### config.mk
export PLATFORM = asap7
export DESIGN_NAME = note_player
export DESIGN_NICKNAME = d
export VERILOG_FILES = /design/src/rtl/note_player.sv
export SDC_FILE = /design/constraint.sdc
export NUM_CORES = 1
export LEC_CHECK = 0
export BUFFER_PORTS_ARGS = -buffer_cell BUFx4_ASAP7_75t_R
export CAP_MARGIN = 20
export CORE_ASPECT_RATIO = 0.5
export CORE_MARGIN = 1
export CORE_UTILIZATION = 29
export CORNER = WC
export DETAILED_ROUTE_END_ITERATION = 10
export HOLD_SLACK_MARGIN = 8.0
export SYNTH_ARGS = -nofsm -noshare
export SYNTH_HDL_FRONTEND = slang
export SYNTH_SLANG_ARGS = --single-unit
### constraint.sdc
# times in ps, capacitances in fF
create_clock -name clk -period 694 [get_ports clk]
set_input_delay 34.7 -clock clk [delete_from_list [all_inputs] [get_ports clk]]
set_output_delay 34.7 -clock clk [all_outputs]
set_load 2 [all_outputs]
### src/rtl/note_player.sv
// Responder side of the song-reader handshake: times one note in beats,
// generates its square-wave tone and pulses note_done when it expires.
module note_player #(
    parameter int NOTE_W = 6,
    parameter int DUR_W  = 6,
    parameter int HP_W   = 16
) (
    input  logic              clk,
    input  logic              reset,
    input  logic              play,
    input  logic              load_new_note,
    input  logic [NOTE_W-1:0] note,
    input  logic [DUR_W-1:0]  duration,
    input  logic              beat,
    input  logic [HP_W-1:0]   half_period,
    output logic [NOTE_W-1:0] rom_addr,
    output logic              note_done,
    output logic              sound_out,
    output logic              busy
);

    typedef enum logic {
        IDLE    = 1'b0,
        PLAYING = 1'b1
    } state_t;

    state_t            state_q, state_d;
    logic [NOTE_W-1:0] rom_addr_q, rom_addr_d;
    logic [DUR_W-1:0]  beat_cnt_q, beat_cnt_d;
    logic [HP_W-1:0]   tone_cnt_q, tone_cnt_d;
    logic              tone_q, tone_d;
    logic              settle_q, settle_d;
    logic              note_done_q, note_done_d;
    logic              toneRun;

    always_ff @(posedge clk) begin
        if (reset) begin
            state_q     <= IDLE;
            rom_addr_q  <= '0;
            beat_cnt_q  <= '0;
            tone_cnt_q  <= '0;
            tone_q      <= 1'b0;
            settle_q    <= 1'b0;
            note_done_q <= 1'b0;
        end else begin
            state_q     <= state_d;
            rom_addr_q  <= rom_addr_d;
            beat_cnt_q  <= beat_cnt_d;
            tone_cnt_q  <= tone_cnt_d;
            tone_q      <= tone_d;
            settle_q    <= settle_d;
            note_done_q <= note_done_d;
        end
    end

    // settle masks the cycle in which the ROM still shows the previous note's data
    assign toneRun = (state_q == PLAYING) && play && !settle_q &&
                     (rom_addr_q != '0) && (half_period != '0);

    always_comb begin
        state_d     = state_q;
        rom_addr_d  = rom_addr_q;
        beat_cnt_d  = beat_cnt_q;
        tone_cnt_d  = tone_cnt_q;
        tone_d      = tone_q;
        settle_d    = 1'b0;
        note_done_d = 1'b0;

        if (load_new_note) begin
            rom_addr_d = note;
            beat_cnt_d = duration;
            tone_cnt_d = '0;
            tone_d     = 1'b0;
            settle_d   = 1'b1;
            state_d    = PLAYING;
        end else if (state_q == PLAYING) begin
            // >= rather than == so a half-period that shrinks mid-tone still wraps
            if (toneRun) begin
                if (tone_cnt_q >= half_period - HP_W'(1)) begin
                    tone_cnt_d = '0;
                    tone_d     = ~tone_q;
                end else begin
                    tone_cnt_d = tone_cnt_q + HP_W'(1);
                end
            end
            if (play) begin
                if (beat_cnt_q == '0) begin
                    note_done_d = 1'b1;
                    state_d     = IDLE;
                end else if (beat) begin
                    if (beat_cnt_q == DUR_W'(1)) begin
                        note_done_d = 1'b1;
                        state_d     = IDLE;
                    end else begin
                        beat_cnt_d = beat_cnt_q - DUR_W'(1);
                    end
                end
            end
        end else begin
            tone_cnt_d = '0;
            tone_d     = 1'b0;
        end
    end

    assign rom_addr  = rom_addr_q;
    assign note_done = note_done_q;
    assign busy      = (state_q == PLAYING);
    assign sound_out = tone_q & play & (state_q == PLAYING) & (rom_addr_q != '0);

endmodule
---- After elaboration in Yosys (flattened, before gate mapping) ----
Index checks and enable logic that the tools add are counted.
word-level totals
  logic and storage cells ................. 52
  input port bits ......................... 33
  register bits after elaboration ......... 32
cells by class
  bitwise logic cells ..................... 6
  mux-type cells .......................... 17
  reductions and logical operators ........ 15
  equality and inequality tests ........... 3
  $lt $le $gt $ge ......................... 1
  add/subtract/negate cells ............... 3
operator list
  kind                                                                   number
  6-bit two-way mux                                                      6
  16-bit by 1-bit adder with 16-bit output (second input constant)       1
  16-bit >= comparator                                                   1
  16-bit two-way mux                                                     1
  16-bit nonzero test                                                    1
  16-bit by 1-bit subtractor with 16-bit output (second input constant)  1
  1-bit two-way mux                                                      10
  6-bit by 1-bit == test with 1-bit output (second input constant)       1
  6-bit zero test                                                        1
  2-bit nonzero test                                                     3
  6-bit nonzero test                                                     1
  6-bit by 1-bit subtractor with 6-bit output (second input constant)    1
  5-bit AND reduction                                                    1
  1-bit logical AND                                                      4
  2-bit != test (second input constant)                                  2
  4-bit OR reduction                                                     1
  1-bit AND                                                              3
  1-bit inverter                                                         3
  3-bit OR reduction                                                     1
  2-bit AND reduction                                                    1
  1-bit zero test                                                        1

---- Logic depth before layout (Yosys ltp) ----
Gate-level depths: netlist of the first run.
  depth in word-level cells ............... 7
  depth in mapped cells ................... 11
  gate-level depth less buffers ........... 8

---- Worst setup path before layout of the first run ----
Ideal clock, no wire load.
  path type ............................... input-to-reg
  from .................................... in half_period[4]
  to ...................................... reg tone_cnt_q[3]
  path slack .............................. 77.7 ps
  cell stages on the path ................. 11
  data arrival time ....................... 608.0 ps
  required time ........................... 685.8 ps
  setup time .............................. 8.2 ps
  buffers on the path ..................... 3
  cells stage by stage .................... BUFx6f OR4x1 OR3x1 BUFx6f OR4x1 AND3x1 OA33x2 OR3x1 OA211x2 OA211x2 BUFx3
between the ends
  cells in the longest elaborated chain, start to end .. 3
RTL lines
  what                                           line  text
  start: declaration                             15    input logic [HP_W-1:0] half_period,
  16-bit by 1-bit subtractor with 16-bit output  79    if (tone_cnt_q >= half_period - HP_W'(1)) begin
  16-bit >= comparator                           79
  16-bit two-way mux                             79
  end signal: assignment                         49    tone_cnt_q <= tone_cnt_d;
  end: declaration                               30    logic [HP_W-1:0] tone_cnt_q, tone_cnt_d;
Several ways; a longest one is shown, not always the timed one.
A chain may end at the register's enable or synchronous reset.

---- Worst setup path after layout of the first run ----
  from .................................... reg rom_addr_q[4] (netlist: rom_addr[4])
  to ...................................... reg tone_cnt_q[15]
between the ends
  cells in the longest elaborated chain, start to end .. 3
RTL lines
  what                      line  text
  start: declaration        28    logic [NOTE_W-1:0] rom_addr_q, rom_addr_d;
  start signal: assignment  47    rom_addr_q <= rom_addr_d;
  6-bit nonzero test        58    (rom_addr_q != '0) && (half_period != '0);
  1-bit logical AND         57    assign toneRun = (state_q == PLAYING) && play && !settle_q &&
  1-bit logical AND         58
Every way passes these cells.

==> impl_metrics.env, run 1 <==
export IMPL_cts_post_setup_buffers_inserted=0
export IMPL_rsz_0062_raised_after_global_routing="no"
export IMPL_number_of_standard_cells_after_synthesis=296
export IMPL_number_of_max_capacitance_violations_reported=0
export IMPL_power_density_mw_per_mm2=2335
export IMPL_timing_critical_path_to_type="register"
export IMPL_average_wire_per_standard_cell_microns=1.667
export IMPL_route_m4_wl_microns=55
export IMPL_drt_drc_violations_left=0
export IMPL_route_vias_total=2571
export IMPL_setup_tns_ps=0
export IMPL_highest_net_fanout_along_the_worst_path=6
export IMPL_crit_path_cell_trace="AND2x2 -> AOI211x1 -> NAND2x1 -> OR5x1 -> OR5x1 -> OR4x1 -> OR3x1 -> AOI211x1"
export IMPL_vias_in_the_first_global_route=2345
export IMPL_critical_path_startpoint_type="register"
export IMPL_min_delay_path_class="in -> reg"
export IMPL_synthesis_yosys_warnings=1
export IMPL_first_iter_violations=59
export IMPL_clock_tree_root_cell="BUFx4_ASAP7_75t_R"
export IMPL_worst_slew_margin_rel=0.3542
export IMPL_layout_worst_path_cycle_share=0.8615
export IMPL_antenna_nets_post_route=0
export IMPL_synth_seq_cells=32
export IMPL_drtPass1Iterations=4
export IMPL_grt_overflow=0
export IMPL_highest_layer="M5"
export IMPL_detailroute_wirelength_m3_microns=268
export IMPL_timing_critical_path_arrival_ps=652
export IMPL_place_congestion=0.5475
export IMPL_num_rows=28
export IMPL_width_of_the_chip_microns=17.62
export IMPL_post_synth_instance_area_sq_um=35.37
export IMPL_clkSinkCount=32
export IMPL_grt_pass1_wl_microns=1058
export IMPL_tritoncts_clock_tree="built"
export IMPL_ios=42
export IMPL_final_layout_size_suffix_gt1_frac=0.4329
export IMPL_detail_route_wirelength_microns=640
export IMPL_maxSlewViolCount=0
export IMPL_tritoncts_num_buffers=5
export IMPL_path_delay_family="simple AND/OR/NAND/NOR gates"
export IMPL_leakage_power_nw=490.5
export IMPL_clk_path_buf_depth=2
export IMPL_crit_slowest_cell="OR5x1_ASAP7_75t_R"
export IMPL_n_antenna_cell=0
export IMPL_finish_cell_count_without_fillers=384
export IMPL_route_detailed_vias_per_inst=6.695
export IMPL_insertion_delay_ps=77
export IMPL_timing_critical_path_required_ps=748
export IMPL_syn_num_nets=329
export IMPL_die_h_microns=9.809
export IMPL_cts_reportedPaths_clkPinSlew_ps=31
export IMPL_post_layout_minimum_cycle_time_ps=597.9
export IMPL_run_status="complete, no violations"
export IMPL_placed_cells_incl_taps=374
export IMPL_port_buffers=41
export IMPL_final_fill_count=556
export IMPL_areaGrowthSynthToFinish_pct=14.76
export IMPL_finalSetupViolCount=0
export IMPL_post_layout_total_power_uw=94.78
export IMPL_timing_worst_slew_pin_value_ps=206.7
export IMPL_gr_usage_all_layers=0.04645
export IMPL_clock_skew_after_layout_ps=4.919
export IMPL_detail_route_wirelength_m2_microns=295
export IMPL_async_reset_ff_frac=0
export IMPL_synth_lib_cells_used_distinct=33
export IMPL_clock_fmax_mhz=1673
export IMPL_timing_critical_path_buf_inv=0
export IMPL_finalNetCount=361
export IMPL_sequential_fraction_of_the_synthesis_area=0.2638
export IMPL_maximum_number_of_pins_on_one_net_before_global_route_repair=18
export IMPL_finalHoldViolations=0
export IMPL_worst_hold_slack_ps=15.70
export IMPL_synth_main_ff_cell="DFFHQNx1_ASAP7_75t_R"
export IMPL_synth_avg_cell_area_sq_um=0.1195
export IMPL_htreeDepth=2
export IMPL_cp_max_stage_delay_ps=99
export IMPL_critPathKind="reg -> reg"
export IMPL_utilization=0.3452
export IMPL_power_ir_vdd_worst_mv=0.8365
export IMPL_floorplan_die_area_sq_um=172.8
export IMPL_place_hpwl_microns=515.7
export IMPL_effective_utilization_at_floorplan=0.3008
export IMPL_design_core_area_sq_um=117.6
[area by class of cell]
cell class	instances	area (sq um)	share of cell area
inverter	29	1.268	0.03125
clock buffer	7	0.7436	0.01832
multi-input combinational	213	22.99	0.5665
tap	56	1.633	0.04023
timing repair buffer	47	4.622	0.1139
sequential	32	9.331	0.2299
[kinds of logic (layout without fill, tap and decap cells)]
logic type | count (synthesis) | count (layout) | synth area share
xor gates and xnor gates | 23 | 23 | 0.1043
buffers and inverters | 51 | 83 | 0.08615
AOI/OAI and AO/OA | 72 | 72 | 0.2403
adders and majority gates | 1 | 1 | 0.003710
DFF | 32 | 32 | 0.2638
and+or+nand+nor | 117 | 117 | 0.3017
[routing by layer]
metal  track usage  vias to the layer above
M7               0                        -
M2          0.1159                     1358
M5         0.01386                        0
M4         0.01910                       21
M6               0                        0
M3         0.07908                      107
M1               -                     1085
[metrics by stage]
stage | setup WS (ps) | cell area [sq um]
global route | 71.32 | 40.59
floorplan | 77.72 | 35.37
finish | 96.14 | 40.59
global placement | 52.63 | 39.63
CTS | 96.16 | 40.59
detailed placement | 48.47 | 39.63
[cell usage in the layout, fill, tap and decap left out, drive strengths merged, types with 2 or more instances in the layout]
master,synthesis,layout
BUF,22,54
DFFHQN,32,32
INV,29,29
AO21,21,21
AND2,20,20
OR3,20,20
NAND2,18,18
XNOR2,17,17
AND3,17,17
OA211,16,16
OR2,12,12
NOR2,12,12
OAI21,11,11
OR4,9,9
OA21,8,8
XOR2,6,6
AND4,3,3
OA31,3,3
AO221,3,3
AOI211,2,2
OR5,2,2
OA22,2,2
AOI22,2,2
AND5,2,2
[synth_stat cells (8+ instances only)]
library cell / instances / area share
AND2x2_ASAP7_75t_R: 20 / 0.049
INVx1_ASAP7_75t_R: 29 / 0.036
OR3x1_ASAP7_75t_R: 20 / 0.049
OA211x2_ASAP7_75t_R: 16 / 0.053
AO21x1_ASAP7_75t_R: 21 / 0.052
NOR2x1_ASAP7_75t_R: 12 / 0.030
OR4x1_ASAP7_75t_R: 9 / 0.026
BUFx2_ASAP7_75t_R: 18 / 0.037
XNOR2x2_ASAP7_75t_R: 17 / 0.077
AND3x1_ASAP7_75t_R: 17 / 0.042
OA21x2_ASAP7_75t_R: 8 / 0.023
OAI21x1_ASAP7_75t_R: 11 / 0.036
OR2x2_ASAP7_75t_R: 12 / 0.030
NAND2x1_ASAP7_75t_R: 18 / 0.045
DFFHQNx1_ASAP7_75t_R: 32 / 0.26
[registers in the layout (all words and copies together), names as in the netlist]
register	flops
tone_q	1
note_done	1
settle_q	1
beat_cnt_q	6
rom_addr	6
tone_cnt_q	16
busy	1
[power breakdown]
group / total (mW) / internal (mW) / leakage (nW) / switching [mW]
clock network: 0.0281 / 0.0142 / 12.0 / 0.0138
registers: 0.0457 / 0.0443 / 84.7 / 0.00132
logic: 0.0210 / 0.0121 / 394 / 0.00850
[worst paths after layout]
kind	startpoint	end	slack, ps	cells after the start
hold reg to reg	tone_cnt_q[1]	tone_cnt_q[1]	103	2
hold / removal	duration[5]	beat_cnt_q[5]	16	2
setup / recovery	rom_addr[4]	tone_cnt_q[15]	96	8
setup reg to reg	rom_addr[4]	tone_cnt_q[15]	96	8
[repair_timing]
| action | CTS | global route |
|---|---|---|
| gates resized for setup | 0 | 0 |
| hold buffers | 3 | 0 |
| endpoints found under the hold margin | 2 | 0 |
| endpoints found under the setup margin | 0 | 0 |
(Power assumes the default switching activity.)
==> run 2, diff against run 1 <==
- PLACE_DENSITY: unset -> 0.56
==> run 2 against run 1 <==
Effect of this change: cell count rose by 0.52%; clock power rose by 13%; critical path type unchanged; total power rose by 3.9%; sequential power barely moved; setup slack got worse by 0.38 ps; register-to-register slack barely moved; clock-buffer cell count did not move; wire length rose by 3.8%; largest cell class unchanged; core utilization rose by 0.16 points; combinational power barely moved; global-route usage rose by 0.25 points.
==> impl_metrics.env, run 2 (synthesis results as in run 1) <==
export IMPL_drt_drc_violations_left=0
export IMPL_finalSetupViolCount=0
export IMPL_place_hpwl_microns=530.4
export IMPL_tritoncts_num_buffers=5
export IMPL_htreeDepth=2
export IMPL_port_buffers=41
export IMPL_power_density_mw_per_mm2=2415
export IMPL_utilization=0.3469
export IMPL_timing_critical_path_arrival_ps=672
export IMPL_timing_critical_path_required_ps=768
export IMPL_average_wire_per_standard_cell_microns=1.720
export IMPL_clk_path_buf_depth=2
export IMPL_detail_route_wirelength_microns=664
export IMPL_clock_fmax_mhz=1672
export IMPL_most_common_cell_after_layout_fill_and_taps_aside="BUFx4_ASAP7_75t_R"
export IMPL_regToRegStartpoint="tone_cnt_q[13]"
export IMPL_path_delay_family="compound AO/OA/AOI/OAI gates"
export IMPL_rsz_0062_raised_after_global_routing="no"
export IMPL_finalHoldViolations=0
export IMPL_antenna_nets_post_route=0
export IMPL_worst_slew_margin_rel=0.3671
export IMPL_detailroute_wirelength_m3_microns=297
export IMPL_placed_cells_incl_taps=375
export IMPL_post_layout_minimum_cycle_time_ps=598.2
export IMPL_crit_path_cell_trace="OR2x2 -> OA211x2 -> OA31x2 -> OR2x2 -> AO221x1 -> OR3x1 -> OA211x2 -> OA211x2"
export IMPL_design_core_area_sq_um=117.6
export IMPL_finish_cell_count_without_fillers=386
export IMPL_areaGrowthSynthToFinish_pct=15.29
export IMPL_vias_in_the_first_global_route=2521
export IMPL_final_layout_size_suffix_gt1_frac=0.4364
export IMPL_layout_area_seq_sq_um=9.331
export IMPL_critical_path_startpoint_type="register"
export IMPL_drtPass1Iterations=3
export IMPL_effective_utilization_at_floorplan=0.3008
export IMPL_post_dp_cell_area_sq_um=39.70
export IMPL_insertion_delay_ps=80
export IMPL_grt_m4_usage=0.02186
export IMPL_cts_post_setup_buffers_inserted=0
export IMPL_critical_path_origin="tone_cnt_q[13]"
export IMPL_maxSlewViolCount=0
export IMPL_critPathKind="reg -> reg"
export IMPL_first_iter_violations=92
export IMPL_setup_tns_ps=0
export IMPL_width_of_the_chip_microns=17.62
export IMPL_n_antenna_cell=0
export IMPL_maximum_number_of_pins_on_one_net_before_global_route_repair=18
export IMPL_place_congestion=0.5122
export IMPL_post_cts_resized=0
export IMPL_critical_path_top_cell_by_count="OA211x2_ASAP7_75t_R"
export IMPL_highest_net_fanout_along_the_worst_path=15
export IMPL_ios=42
export IMPL_timing_worst_slew_pin_value_ps=202.5
export IMPL_cts_stage_hold_buffer_count=3
export IMPL_min_delay_path_class="in -> reg"
export IMPL_final_fill_count=552
export IMPL_largest_reg_flops=16
export IMPL_route_detailed_vias_per_inst=6.808
export IMPL_detail_route_wirelength_m2_microns=279
export IMPL_num_rows=28
export IMPL_multi_input_comb_area_sq_um=22.99
export IMPL_cts_reportedPaths_clkPinSlew_ps=34
export IMPL_die_h_microns=9.809
export IMPL_crit_slowest_cell="DFFHQNx1_ASAP7_75t_R"
export IMPL_grt_pass1_wl_microns=1116
export IMPL_cp_max_stage_delay_ps=121
export IMPL_finalNetCount=362
export IMPL_gr_usage_all_layers=0.04893
export IMPL_layout_worst_path_cycle_share=0.8620
export IMPL_global_route_peak_usage_layer="M2"
export IMPL_design_area_sq_um=40.78
export IMPL_number_of_max_capacitance_violations_reported=0
export IMPL_grt_util_m3=0.08989
export IMPL_grt_overflow=0
export IMPL_run_status="complete, no violations"
export IMPL_floorplan_die_area_sq_um=172.8
export IMPL_leakage_power_nw=494.5
export IMPL_max_flop_register="tone_cnt_q"
export IMPL_min_from="note[3]"
export IMPL_timing_critical_path_buf_inv=0
export IMPL_route_vias_total=2628
export IMPL_route_m4_wl_microns=54
export IMPL_timing_critical_path_to_type="register"
export IMPL_power_ir_vdd_worst_mv=0.6199
export IMPL_clkSinkCount=32
export IMPL_tritoncts_clock_tree="built"
export IMPL_most_common_layout_cells="46 x BUFx4_ASAP7_75t_R, 32 x DFFHQNx1_ASAP7_75t_R, 29 x INVx1_ASAP7_75t_R"
export IMPL_clock_tree_root_cell="BUFx4_ASAP7_75t_R"
export IMPL_use_m2=0.1095
export IMPL_clock_skew_after_layout_ps=5.930
export IMPL_post_layout_total_power_uw=98.47
==> run 2: metal layers <==
layer	vias up	part of all wire
M7	-	0
M6	0	0
M5	0	0.048
M4	31	0.081
M3	124	0.45
M2	1385	0.42
M1	1088	-
==> run 2: cell type report <==
cell class | instances | share of cell area
clock buffers | 7 | 0.01931
clock inverters | 1 | 0.001788
inverters | 29 | 0.03110
multi-input cells | 213 | 0.5638
flip-flops and latches | 32 | 0.2288
well taps | 56 | 0.04004
repair buffers | 48 | 0.1151
==> run 2: worst paths after layout <==
| kind | to | slack, ps | depth (start not counted) |
|---|---|---|---|
| worst min-delay path | rom_addr[3] | 13 | 2 |
| worst max-delay path | tone_cnt_q[3] | 96 | 8 |
| worst min register to register | tone_cnt_q[1] | 105 | 2 |
| worst max register to register | tone_cnt_q[3] | 96 | 8 |
==> run 2: worst reg2reg max path: stages, from the launching register on <==
cell and delay [ps]:
DFFHQNx1_ASAP7_75t_R 121, OR2x2_ASAP7_75t_R 59, OA211x2_ASAP7_75t_R 61, OA31x2_ASAP7_75t_R 41
OR2x2_ASAP7_75t_R 36, AO221x1_ASAP7_75t_R 45, OR3x1_ASAP7_75t_R 56, OA211x2_ASAP7_75t_R 95
OA211x2_ASAP7_75t_R 78
==> run 2: metrics by stage <==
step | hold slack [ps] | worst slack [ps]
after floorplan | 26.02 | 77.72
after global placement | 66.90 | 50.57
after detailed placement | 67.05 | 47.61
after CTS | 11.70 | 98.59
after global routing | 8.675 | 81.50
final | 13.16 | 95.76
==> run 2: report_power, final <==
part	internal (mW)	total, mW	leakage (nW)	switching (mW)
Combinational	0.0121	0.0211	395	0.00863
Sequential	0.0443	0.0457	84.7	0.00135
Clock	0.0164	0.0317	14.5	0.0152
Total	0.0728	0.0985	495	0.0252
